<file path="config.mk">
export PLATFORM = ihp-sg13g2
export DESIGN_NAME = goertzel_bin_engine
export DESIGN_NICKNAME = d
export VERILOG_FILES = /design/src/rtl/goertzel_bin_engine_pkg.sv /design/src/rtl/goertzel_bin_engine_mul.sv /design/src/rtl/goertzel_bin_engine.sv
export SDC_FILE = /design/constraint.sdc
export NUM_CORES = 1
export LEC_CHECK = 0
export ABC_CLOCK_PERIOD_IN_PS = 4970
export BUFFER_PORTS_ARGS = -buffer_cell sg13g2_buf_2
export CAP_MARGIN = 20
export CELL_PAD_IN_SITES_DETAIL_PLACEMENT = 1
export CELL_PAD_IN_SITES_GLOBAL_PLACEMENT = 1
export CORE_MARGIN = 24
export CORE_UTILIZATION = 40
export DETAILED_ROUTE_END_ITERATION = 6
export HOLD_SLACK_MARGIN = 0.05
export PLACE_DENSITY = 0.69
export RECOVER_POWER = 25
export SYNTH_ARGS = -nofsm -noshare
export SYNTH_HDL_FRONTEND = slang
export SYNTH_SLANG_ARGS = --single-unit
</file>
<file path="constraint.sdc">
create_clock -name sys_clk -period 4.97 [get_ports sys_clk]
set_input_delay 0.994 -clock sys_clk [delete_from_list [all_inputs] [get_ports sys_clk]]
set_output_delay 0.994 -clock sys_clk [all_outputs]
set_load 0.1 [all_outputs]
</file>
<file path="src/rtl/goertzel_bin_engine_pkg.sv">
// Shared fixed-point constants and FSM state encoding for the Goertzel bin engine
// and its multiplier.
package goertzel_bin_engine_pkg;

    localparam int Q_FRAC   = 14;
    localparam int SAMPLE_W = 16;

    typedef enum logic [1:0] {
        IDLE = 2'd0,
        MUL  = 2'd1,
        ACC  = 2'd2,
        FIN  = 2'd3
    } state_e;

endpackage

</file>
<file path="src/rtl/goertzel_bin_engine_mul.sv">
// Registered 16x16 signed Q2.14 multiply with clock enable; truncates the product
// to bits [29:14] with no rounding or saturation.
module fix14_mul16
    import goertzel_bin_engine_pkg::*;
(
    input  logic                       clk,
    input  logic                       rst_n,
    input  logic                       en_i,
    input  logic signed [SAMPLE_W-1:0] a_i,
    input  logic signed [SAMPLE_W-1:0] b_i,
    output logic        [SAMPLE_W-1:0] p_o
);

    logic signed [2*SAMPLE_W-1:0] prod;
    logic        [SAMPLE_W-1:0]   p_q;
    logic                         unused_prod_bits;

    assign prod = a_i * b_i;
    // Integer bits above Q2.14 and the fractional tail are discarded by design.
    assign unused_prod_bits = ^{prod[2*SAMPLE_W-1:Q_FRAC+SAMPLE_W], prod[Q_FRAC-1:0]};

    always_ff @(posedge clk or negedge rst_n) begin
        if (!rst_n) begin
            p_q <= '0;
        end else if (en_i) begin
            p_q <= prod[Q_FRAC+SAMPLE_W-1:Q_FRAC];
        end
    end

    assign p_o = p_q;

endmodule

</file>
<file path="src/rtl/goertzel_bin_engine.sv">
// Single-bin Goertzel recursion over an external sample buffer; two enabled cycles
// per sample (MUL then ACC), final states latched into T1/T2 on FIN.
module goertzel_bin_engine
    import goertzel_bin_engine_pkg::*;
#(
    parameter int D_W         = 8,
    parameter int NUM_SAMPLES = 512,
    parameter int NS_BITS     = 9,
    parameter int OFFSET_BIN  = 1
) (
    input  logic                sys_clk,
    input  logic                rst_n,
    input  logic                enable,
    input  logic                start,
    input  logic [SAMPLE_W-1:0] coeff,
    input  logic [D_W-1:0]      data_n,
    output logic [NS_BITS-1:0]  read_address,
    output logic                read_enable,
    output logic [SAMPLE_W-1:0] T1,
    output logic [SAMPLE_W-1:0] T2,
    output logic                ready,
    output logic                done
);

    localparam logic [NS_BITS-1:0] LAST_ADDR = NS_BITS'(NUM_SAMPLES - 1);

    state_e                state_q, state_d;
    logic [SAMPLE_W-1:0]   s1_q, s1_d, s2_q, s2_d;
    logic [SAMPLE_W-1:0]   t1_q, t1_d, t2_q, t2_d;
    logic [NS_BITS-1:0]    addr_q, addr_d;
    logic                  ren_q, ren_d;
    logic                  ready_q, ready_d;
    logic                  done_q, done_d;
    logic [D_W-1:0]        samp_raw;
    logic [SAMPLE_W-1:0]   x_val;
    logic [SAMPLE_W-1:0]   s0;
    logic [SAMPLE_W-1:0]   mult_out;

    generate
        if (OFFSET_BIN != 0) begin : g_offset
            assign samp_raw = {~data_n[D_W-1], data_n[D_W-2:0]};
        end else begin : g_twos
            assign samp_raw = data_n;
        end
    endgenerate

    assign x_val = SAMPLE_W'($signed(samp_raw));

    // Product of s1 and coeff is captured in MUL and consumed in the following ACC.
    fix14_mul16 u_mul (
        .clk   (sys_clk),
        .rst_n (rst_n),
        .en_i  (enable && (state_q == MUL)),
        .a_i   (s1_q),
        .b_i   (coeff),
        .p_o   (mult_out)
    );

    always_comb begin
        state_d = state_q;
        s1_d    = s1_q;
        s2_d    = s2_q;
        t1_d    = t1_q;
        t2_d    = t2_q;
        addr_d  = addr_q;
        ren_d   = ren_q;
        ready_d = ready_q;
        done_d  = 1'b0;
        s0      = x_val + mult_out - s2_q;
        unique case (state_q)
            IDLE: begin
                if (start) begin
                    s1_d    = '0;
                    s2_d    = '0;
                    addr_d  = '0;
                    ren_d   = 1'b1;
                    ready_d = 1'b0;
                    state_d = MUL;
                end
            end
            MUL: begin
                state_d = ACC;
            end
            ACC: begin
                s2_d = s1_q;
                s1_d = s0;
                if (addr_q == LAST_ADDR) begin
                    state_d = FIN;
                end else begin
                    addr_d  = addr_q + NS_BITS'(1);
                    state_d = MUL;
                end
            end
            FIN: begin
                t1_d    = s1_q;
                t2_d    = s2_q;
                done_d  = 1'b1;
                ren_d   = 1'b0;
                ready_d = 1'b1;
                state_d = IDLE;
            end
            default: state_d = IDLE;
        endcase
    end

    always_ff @(posedge sys_clk or negedge rst_n) begin
        if (!rst_n) begin
            state_q <= IDLE;
            s1_q    <= '0;
            s2_q    <= '0;
            t1_q    <= '0;
            t2_q    <= '0;
            addr_q  <= '0;
            ren_q   <= 1'b0;
            ready_q <= 1'b1;
            done_q  <= 1'b0;
        end else if (enable) begin
            state_q <= state_d;
            s1_q    <= s1_d;
            s2_q    <= s2_d;
            t1_q    <= t1_d;
            t2_q    <= t2_d;
            addr_q  <= addr_d;
            ren_q   <= ren_d;
            ready_q <= ready_d;
            done_q  <= done_d;
        end
    end

    assign read_address = addr_q;
    assign read_enable  = ren_q;
    assign T1           = t1_q;
    assign T2           = t2_q;
    assign ready        = ready_q;
    assign done         = done_q;

endmodule

</file>
After elaboration in Yosys (flattened, before gate mapping)
Cells that the tools add are included.
{ "word_totals": {"output_inout_bits": 44, "word_cells": 44, "reg_bits": 94} }
{ "classes": {"mux": 14, "n_addsub": 3, "multipliers": 1, "reduce_logical": 9, "n_bitwise": 1, "eq_ne": 6} }
{ "op_table": {"columns": ["operator", "count"], "rows": [
  ["16-bit case mux with 2 select lines", 2],
  ["16-bit by 16-bit multiplier with 30-bit output", 1],
  ["9-bit two-way mux", 2],
  ["9-bit case mux with 2 select lines", 1],
  ["16-bit adder", 1],
  ["16-bit two-way mux", 1],
  ["16-bit subtractor", 1],
  ["9-bit by 1-bit adder with 9-bit output, second input constant", 1],
  ["9-bit equality test, second input constant", 1],
  ["2-bit case mux with 4 select lines", 1],
  ["3-bit AND reduction", 2],
  ["2-bit equality test, second input constant", 2],
  ["2-bit two-way mux", 2],
  ["2-bit != test, second input constant", 2],
  ["1-bit case mux with 2 select lines", 2],
  ["2-bit AND reduction", 2],
  ["4-bit AND reduction", 1],
  ["2-bit nonzero test", 2],
  ["1-bit two-way mux", 3],
  ["2-bit by 1-bit equality test with 1-bit output, second input constant", 1],
  ["2-bit logical NOT", 1],
  ["1-bit logical AND", 1],
  ["1-bit NOT", 1]
]} }

Longest topological paths before layout
Gate-level depths: netlist of run 1.
{ "logic_depth": {"depth_word": 4, "depth_mapped": 32, "depth_no_buf": 24} }

Cells and area by module
Synthesis of run 1 repeated with hierarchy kept, for this count alone.
{ "hier_totals": {"hier_cells": 2844, "area_unflattened_um2": 33111.4} }
{ "modules_own_cells": {"columns": ["mod", "area_each_um2", "seq_area_each_um2", "n_inst", "cells_each"], "rows": [
  ["fix14_mul16", 23558.2, 783.8, 1, 2215],
  ["goertzel_bin_engine", 9553.1, 3821.1, 1, 629]
]} }

Least setup slack after synthesis of run 1
Ideal clock, no wire load.
{ "synth_timing": {"path_kind": "input-to-reg", "startpoint": "input port coeff[10]", "endpoint": "register u_mul.p_q[15], in the netlist u_mul.p_o[15]", "path_stages": 26, "t_arrival_ns": 4.180, "setup_slack_ns": 0.663, "setup_time_ns": 0.127, "path_buffers": 4, "path_cell_list": "buf_4 buf_8 nand2_1 xnor2_1 xor2_1 xor2_1 xor2_1 xnor2_1 xnor2_1 xnor2_1 xnor2_1 mux2_1 a221oi_1 a21o_1 a21o_1 buf_4 a221oi_1 buf_2 nor4_1 nor3_2 a221oi_1 a21oi_1 a21o_1 o21ai_1 xnor2_1 o21ai_1"} }
{ "synth_between": {"elab_chain_len": 1} }
{ "synth_lines": {"columns": ["item", "line_no", "rtl"], "rows": [
  ["start: declaration", "goertzel_bin_engine.sv:15", "input logic [SAMPLE_W-1:0] coeff,"],
  ["16-bit by 16-bit multiplier with 30-bit output", "goertzel_bin_engine_mul.sv:18", "assign prod = a_i * b_i;"],
  ["end signal: assignment", "goertzel_bin_engine_mul.sv:26", "p_q <= prod[Q_FRAC+SAMPLE_W-1:Q_FRAC];"],
  ["end: declaration", "goertzel_bin_engine_mul.sv:15", "logic [SAMPLE_W-1:0] p_q;"]
]} }
No other way between the ends.
A chain may end at the register's enable or synchronous reset.

Worst setup path after layout of run 1
{ "layout_timing": {"startpoint": "input port coeff[7]", "endpoint": "register u_mul.p_q[13], in the netlist u_mul.p_o[13]"} }
The elaborated chain is that of the path after synthesis.

==> metrics.yaml, run 1 <==
status: "finished with violations"
violations: "fanout limit"
antenna_cells: 0
drive_above_1_share_pct: 3.57
top_layer_used: "Metal4"
fin_crit_ns: 4.75
fin_cells: 2994
cts_max_path_buffers: 2
syn-num-nets: 2888
final_cell_mix: "nand2_1, xnor2_1, buf_1"
grt_max_degree: 17
wire_per_inst_um: 27.2
syn_area_um2: 32100
place_area_um2: 32000
fmax_mhz: 210
syn2layout_area_growth_pct: 4.10
fin_crit_sh_pct: 95.7
fin_util_pct: 42.2
synth_cell_types: 33
rows: 74
die_w_um: 331
relSlewSlack_pct: 75.6
setup_viol_count_final: 0
cts.htree.levels: 4
syn_avg_cell_area_um2: 11.2
start_util_pct: 40.5
grt_overflow: 0
die_h_um: 331
clock_latency_ns: 0.22
first_global_vias: 18457
nWellTaps: 0
wl_mm: 81.4
crit_type: "in2reg"
drc_errors: 0
fin_skew_ns: 0.0167
wl_metal4_mm: 3.55
slowest_delay_ns: 0.24
cp_common_cell: "a221oi_1"
cap_violations: 0
wl_metal3_mm: 33.6
syn-instance-count: 2860
gp_congestion: 0.478
endpoint_kind: "register"
crit_fanout: 8
fanout_violations: 1
core_area_um2: 79100
first_pass_iters: 5
root_buffer: "buf_16"
hold_path.class: "reg2reg"
via_per_inst: 6.29
antenna_found_initial: 0
ctsHoldBuffers: 0
hold_violations: 0
numClockSinks: 94
slowest_stage: "a221oi_1"
crit_required_ns: 5.06
fin_area_um2: 33400
grt_use_total_pct: 9.42
cts-buffers-inserted: 17
dpl.hpwl_mm: 68.1
multi_input_area_um2: 24400
top_level_ports: 72
r2r_cells: 26
layout.cells.most_common: "nand2_1"
drt-initial-drc-count: 942
wl_metal2_mm: 44.2
dp.cells: 2909
io_buffers: 71
ys.warnings.count: 1
fin_nets: 3022
rrSetupSlack_ns: 0.51
synth-seq-area-share_pct: 14.4
worst_pin_slew_ns: 0.611
cts_tree: "built"
antenna_left: 0
yosys_register_bits: 94
cp-start-kind: "input port"
fill_cells: 6201
die-area_um2: 110000
grt_pass1_wl_mm: 124
ff_latch_area_um2: 4600
clk_pin_slew_ns: 0.03
slew_viol_final: 0
crit_arrival_ns: 4.84
whs_path_depth: 2
via_count: 18829
-- through the flow --
| step | hold slack [ns] | setup TNS [ns] | worst slack (ns) |
|---|---|---|---|
| global route | 0.295 | -0.0922 | -0.0632 |
| global placement | 0.271 | 0 | 0.0871 |
| floorplan | 0.270 | 0 | 0.663 |
| detailed placement | 0.275 | -0.187 | -0.105 |
| finish | 0.277 | 0 | 0.216 |
| CTS | 0.283 | 0 | 0.0932 |
-- final cells by class --
class                      count  area share [%]
multi-input combinational   2387            73.3
inverter                     110            1.79
timing repair buffer         384            8.81
clock buffer                  17            2.31
sequential                    94            13.8
clock inverter                 2          0.0326
-- registers in the layout (all words and copies together), names as in the netlist --
name / cells
T1: 16
T2: 16
s1_q: 16
s2_q: 16
u_mul.p_o: 16
read_address: 9
state_q: 2
done: 1
read_enable: 1
ready: 1
-- cell usage after synthesis (all sizes together) --
cell type	number	share of area (%)
nand2	494	11
xnor2	425	19
o21ai	306	8.7
buf	269	7.7
nor2	230	5.2
a21oi	167	4.7
xor2	135	6.1
inv	110	1.9
dfrbpq	94	14
and2	85	2.4
or2	70	2.0
a22oi	68	2.3
a21o	62	2.5
nand2b	59	1.7
nor2b	51	1.4
nand3	47	1.3
nor3	46	1.3
nand4	39	1.3
a221oi	35	1.6
mux2	25	1.4
nor4	18	0.61
nand3b	9	0.36
and3	6	0.24
or3	6	0.24
and4	3	0.14
or4	1	0.045
-- kinds of logic (layout without fill, tap and decap cells) --
family / after synthesis / count (layout) / share of synthesized area [%]
XOR/XNOR: 560 / 560 / 25.4
flip-flops: 94 / 94 / 14.4
AO/OA/AOI/OAI: 638 / 638 / 19.7
AND/OR/NAND/NOR: 1164 / 1164 / 29.5
multiplexers: 25 / 25 / 1.41
buffers and inverters: 379 / 513 / 9.59
-- layer usage --
| layer | track usage (%) | vias to the layer above |
|---|---|---|
| Metal2 | 24.6 | 8689 |
| Metal5 | 0 | - |
| Metal4 | 0.168 | 0 |
| Metal1 | - | 9651 |
| Metal3 | 14.0 | 489 |
-- critical path, delay by kind of cell --
| family | cells | cell delay [ns] |
|---|---|---|
| compound gates | 14 | 1.94 |
| xor+xnor | 5 | 0.86 |
| buf+inv | 5 | 0.56 |
| simple gates | 5 | 0.50 |
-- worst paths after layout --
kind | startpoint | to
max in group asynchronous | rst_n | s2_q[11]$_DFFE_PN0P_
min in group asynchronous | rst_n | T1[13]$_DFFE_PN0P_
worst min-delay path | T1[13]$_DFFE_PN0P_ | T1[13]$_DFFE_PN0P_
worst min register to register | T1[13]$_DFFE_PN0P_ | T1[13]$_DFFE_PN0P_
worst max register to register | s1_q[7]$_DFFE_PN0P_ | u_mul.p_o[13]$_DFFE_PN0P_
worst max-delay path | coeff[7] | u_mul.p_o[13]$_DFFE_PN0P_
-- what timing repair did --
action                                  CTS  global route
setup buffers                             0            67
endpoints found under the setup margin    0             7
gates resized for setup                   0            28
Power of run 1 is left out: the tool's default activity adds up to more than one toggle a clock period on the data nets, which glitch-free logic cannot reach.
==> inputs of run 2 (changes only) <==
- PLACE_DENSITY: 0.69 -> 0.78
==> run 2 against run 1 <==
The run still ends with fanout limit unresolved. Sequential share of layout area hardly changed. Fmax is 0.35% higher. Clock-buffer cell count stayed put. Flip-flop and latch count stayed put. First-iteration DRC count is 34% higher. Clock skew is 0.00064 ns higher. Die area stayed put. Highest routed layer is now Metal5.
==> metrics.yaml, run 2 (synthesis results as in run 1) <==
status: "finished with violations"  # unchanged
violations: "fanout limit"  # unchanged
slowest_stage: "a221oi_1"  # unchanged
die-area_um2: 110000  # unchanged
layout.cells.most_common: "nand2_1"  # unchanged
die_w_um: 331  # unchanged
hold_violations: 0  # unchanged
drc_errors: 0  # unchanged
rows: 74  # unchanged
cp-start-kind: "input port"  # unchanged
antenna_cells: 0  # unchanged
hold_path.class: "reg2reg"  # unchanged
fin_nets: 3008  # was 3,022
syn2layout_area_growth_pct: 4.05  # was 4.10%
fin_crit_ns: 4.74  # was 4.75 ns
gp_congestion: 0.481  # was 0.478
core_area_um2: 79100  # unchanged
clock_latency_ns: 0.22  # about the same
fin_crit_sh_pct: 95.3  # was 95.7%
slowest_delay_ns: 0.31  # was 0.24 ns
wire_per_inst_um: 27.6  # was 27.2 um
via_per_inst: 6.44  # was 6.29
worst_pin_slew_ns: 0.496  # was 0.611 ns
drt-initial-drc-count: 1263  # was 942
grt_pass1_wl_mm: 126  # was 124 mm
fin_skew_ns: 0.0173  # was 0.0167 ns
grt_max_degree: 17  # unchanged
root_buffer: "buf_16"  # unchanged
fin_area_um2: 33400  # about the same
first_global_vias: 18541  # was 18,457
io_buffers: 71  # unchanged
drive_above_1_share_pct: 4.83  # was 3.57%
fmax_mhz: 211  # was 210 MHz
crit_fanout: 8  # unchanged
cp_common_cell: "xnor2_1"  # was a221oi_1
top_level_ports: 72  # unchanged
cts_tree: "built"  # unchanged
relSlewSlack_pct: 80.2  # was 75.6%
fanout_violations: 1  # unchanged
nWellTaps: 0  # unchanged
grt_use_total_pct: 9.48  # was 9.42%
dpl.hpwl_mm: 68.1  # about the same
clk_pin_slew_ns: 0.02  # was 0.03 ns
slew_viol_final: 0  # unchanged
crit_type: "in2reg"  # unchanged
cts-buffers-inserted: 17  # unchanged
first_pass_iters: 5  # unchanged
via_count: 19193  # was 18,829
antenna_left: 0  # unchanged
crit_arrival_ns: 4.83  # was 4.84 ns
endpoint_kind: "register"  # unchanged
die_h_um: 331  # unchanged
numClockSinks: 94  # unchanged
setup_viol_count_final: 0  # unchanged
cts.htree.levels: 4  # unchanged
tns_ns: 0  # unchanged
start_util_pct: 40.5  # unchanged
crit_required_ns: 5.07  # was 5.06 ns
antenna_found_initial: 0  # unchanged
final_cell_mix: "nand2_1, xnor2_1, o21ai_1"  # was nand2_1, xnor2_1, buf_1
cap_violations: 0  # unchanged
cts_max_path_buffers: 2  # unchanged
wl_mm: 82.4  # was 81.4 mm
place_area_um2: 31900  # was 32,000 um2
grt_overflow: 0  # unchanged
==> run 2: layer usage <==
layer   vias up  part of all wire [%]  track usage (%)  wire length, um
Metal4        4                   5.5            0.368             4530
Metal3      586                    38             13.1            31600
Metal2     8958                    56             25.8            46200
Metal1     9645                     -                -                -
Metal5        -                0.0085                0                7
==> run 2: repair_timing <==
action,4_1_cts,5_1_grt
gates resized for setup,0,33
endpoints found under the setup margin,0,7
setup buffers,0,69
hold buffers,0,0
==> run 2: worst paths after layout <==
check / end / depth (start not counted) / from / slack, ns
setup / recovery: u_mul.p_o[15]$_DFFE_PN0P_ / 26 / coeff[1] / 0.23
max in group asynchronous: s2_q[3]$_DFFE_PN0P_ / 5 / rst_n / 2.95
min in group asynchronous: read_address[6]$_DFFE_PN0P_ / 1 / rst_n / 1.06
hold / removal: T1[14]$_DFFE_PN0P_ / 2 / T1[14]$_DFFE_PN0P_ / 0.28
setup reg to reg: u_mul.p_o[13]$_DFFE_PN0P_ / 28 / s1_q[1]$_DFFE_PN0P_ / 0.55
hold reg to reg: T1[14]$_DFFE_PN0P_ / 2 / T1[14]$_DFFE_PN0P_ / 0.28
==> run 2: cell type report <==
type	instances	area (um2)
Sequential cell	94	4600
Clock buffer	17	771
Timing Repair Buffer	370	2910
Fill cell	6188	45700
Clock inverter	2	10.9
Inverter	110	601
Multi-Input combinational cell	2387	24500
==> run 2: critical path, delay by kind of cell <==
| kind | cells | cell delay, ns |
|---|---|---|
| simple gates | 7 | 1.01 |
| compound gates | 10 | 1.30 |
| xor+xnor | 7 | 1.27 |
| buf+inv | 2 | 0.25 |
==> run 2: per-stage QoR <==
stage                     util (%)  instances  setup slack [ns]  hold slack, ns
after floorplan                  -       2860             0.663           0.270
after detailed placement      40.4       2892           -0.0848           0.276
after global placement        40.4       2892             0.147           0.270
after CTS                     41.4       2911             0.119           0.284
after global routing          42.2       2980           -0.0941           0.298
final                         42.2       2980             0.232           0.280
Power of run 2 is left out for the same reason.
==> inputs of run 3 (changes only) <==
- BUFFER_PORTS_ARGS: -buffer_cell sg13g2_buf_2 -> -buffer_cell sg13g2_buf_1
- SLEW_MARGIN: not set -> 5
==> run 3 against run 2 <==
The run still ends with fanout limit unresolved. Wire length grew 1.6%. Core utilization is 0.65 points higher. Register-to-register slack lost 0.02 ns. Critical path depth rose by 5. Global-route usage up 0.063 points. Flip-flop and latch count is the same. Sequential share of layout area decreased by 0.21 points. Worst setup slack worse by 0.16 ns. Critical path type unchanged.
==> metrics.yaml, run 3 (synthesis results as in run 1) <==
cp_top_family: "compound AO/OA/AOI/OAI gates"  # unchanged
antenna_cells: 0  # unchanged
fmax_mhz: 204  # was 211 MHz
syn2layout_area_growth_pct: 5.66  # was 4.05%
fin_crit_ns: 4.89  # was 4.74 ns
die-area_um2: 110000  # unchanged
clock_latency_ns: 0.22  # about the same
tns_ns: 0  # unchanged
crit_required_ns: 5.05  # was 5.07 ns
first_pass_iters: 4  # was 5
slowest_delay_ns: 0.25  # was 0.31 ns
relSlewSlack_pct: 77.8  # was 80.2%
nWellTaps: 0  # unchanged
via_count: 19527  # was 19,193
crit_type: "in2reg"  # unchanged
numClockSinks: 94  # unchanged
grt_pass1_wl_mm: 127  # was 126 mm
grt_overflow: 0  # unchanged
reg2reg_from: "s1_q[0]$_DFFE_PN0P_"  # was s1_q[1]$_DFFE_PN0P_
cap_violations: 0  # unchanged
layout.cells.most_common: "nand2_1"  # unchanged
grt_max_degree: 17  # unchanged
drc_errors: 0  # unchanged
whs_path_depth: 2  # unchanged
io_buffers: 71  # unchanged
cp_common_cell: "a221oi_1"  # was xnor2_1
wl_mm: 83.7  # was 82.4 mm
whs_endpoint: "T2[12]$_DFFE_PN0P_"  # was T1[14]$_DFFE_PN0P_
via_per_inst: 6.45  # was 6.44
crit_arrival_ns: 4.98  # was 4.83 ns
hold_violations: 0  # unchanged
r2r_cells: 32  # was 28
rrSetupSlack_ns: 0.53  # was 0.55 ns
hold-worst-slack_ns: 0.279  # was 0.280 ns
startpoint: "coeff[4]"  # was coeff[1]
grt_use_total_pct: 9.55  # was 9.48%
drive_above_1_share_pct: 4.13  # was 4.83%
slew_viol_final: 0  # unchanged
first_global_vias: 18878  # was 18,541
endpoint_kind: "register"  # unchanged
crit_buf_inv: 7  # was 2
root_buffer: "buf_16"  # unchanged
cts-buffers-inserted: 17  # unchanged
dp.cells: 2889  # was 2,892
hp-start: "T2[12]$_DFFE_PN0P_"  # was T1[14]$_DFFE_PN0P_
gp_congestion: 0.488  # was 0.481
die_w_um: 331  # unchanged
hold_path.class: "reg2reg"  # unchanged
core_area_um2: 79100  # unchanged
fin_nets: 3054  # was 3,008
ctsHoldBuffers: 0  # unchanged
start_util_pct: 40.5  # unchanged
cp-start-kind: "input port"  # unchanged
cts.htree.levels: 4  # unchanged
worst_pin_slew_ns: 0.556  # was 0.496 ns
drt-initial-drc-count: 1171  # was 1,263
antenna_left: 0  # unchanged
clk_pin_slew_ns: 0.03  # was 0.02 ns
violations: "fanout limit"  # unchanged
fin_skew_ns: 0.0145  # was 0.0173 ns
crit_fanout: 6  # was 8
setup_viol_count_final: 0  # unchanged
r2r_end: "u_mul.p_o[13]$_DFFE_PN0P_"  # unchanged
antenna_found_initial: 0  # unchanged
final_cell_mix: "nand2_1, xnor2_1, buf_1"  # was nand2_1, xnor2_1, o21ai_1
fanout_violations: 1  # unchanged
dpl.hpwl_mm: 67.7  # was 68.1 mm
place_area_um2: 31800  # was 31,900 um2
cts_max_path_buffers: 2  # unchanged
fin_cells: 3026  # was 2,980
fin_area_um2: 33900  # was 33,400 um2
wire_per_inst_um: 27.7  # was 27.6 um
die_h_um: 331  # unchanged
top_level_ports: 72  # unchanged
cts_tree: "built"  # unchanged
status: "finished with violations"  # unchanged
fin_crit_sh_pct: 98.5  # was 95.3%
rows: 74  # unchanged
slowest_stage: "xor2_1"  # was a221oi_1
==> run 3: layout make-up <==
type	instances	area, um2
fillers	6160	45200
clock inverters	2	10.9
multi-input cells	2387	24600
flip-flops and latches	94	4600
clock buffers	17	771
repair buffers	416	3270
inverters	110	601
==> run 3: how the worst max path moves through the flow <==
stage                     depth (start not counted)                        end
after global routing                             31  u_mul.p_o[13]$_DFFE_PN0P_
after global placement                           29  u_mul.p_o[13]$_DFFE_PN0P_
after floorplan                                  26  u_mul.p_o[15]$_DFFE_PN0P_
after detailed placement                         28  u_mul.p_o[13]$_DFFE_PN0P_
final                                            31  u_mul.p_o[13]$_DFFE_PN0P_
after CTS                                        28  u_mul.p_o[13]$_DFFE_PN0P_
==> run 3: per-stage QoR <==
stage / utilization, % / setup WS, ns
floorplan: - / 0.663
global placement: 40.2 / 0.0569
detailed placement: 40.2 / -0.145
CTS: 41.2 / 0.0819
global route: 42.8 / -0.184
finish: 42.8 / 0.0756
==> run 3: per-layer routing <==
layer	global-route usage, %	vias to the layer above	wire length (um)
Metal1	-	9735	-
Metal3	13.2	661	32300
Metal5	0	-	0
Metal2	25.9	9131	46400
Metal4	0.532	0	5020
==> run 3: repair_timing <==
action	4_1_cts	5_1_grt
resized for setup	0	92
hold endpoints to repair	0	0
setup endpoints to repair	0	7
setup buffers	0	118
==> run 3: worst reg2reg max path: cells and delay by family, from the launching register on <==
kind / cells / stage delay, ns
DFF: 1 / 0.27
and+or+nand+nor: 6 / 0.75
AOI/OAI and AO/OA: 15 / 1.89
xor gates and xnor gates: 3 / 0.39
buffers and inverters: 8 / 1.02
Power of run 3 is left out for the same reason.
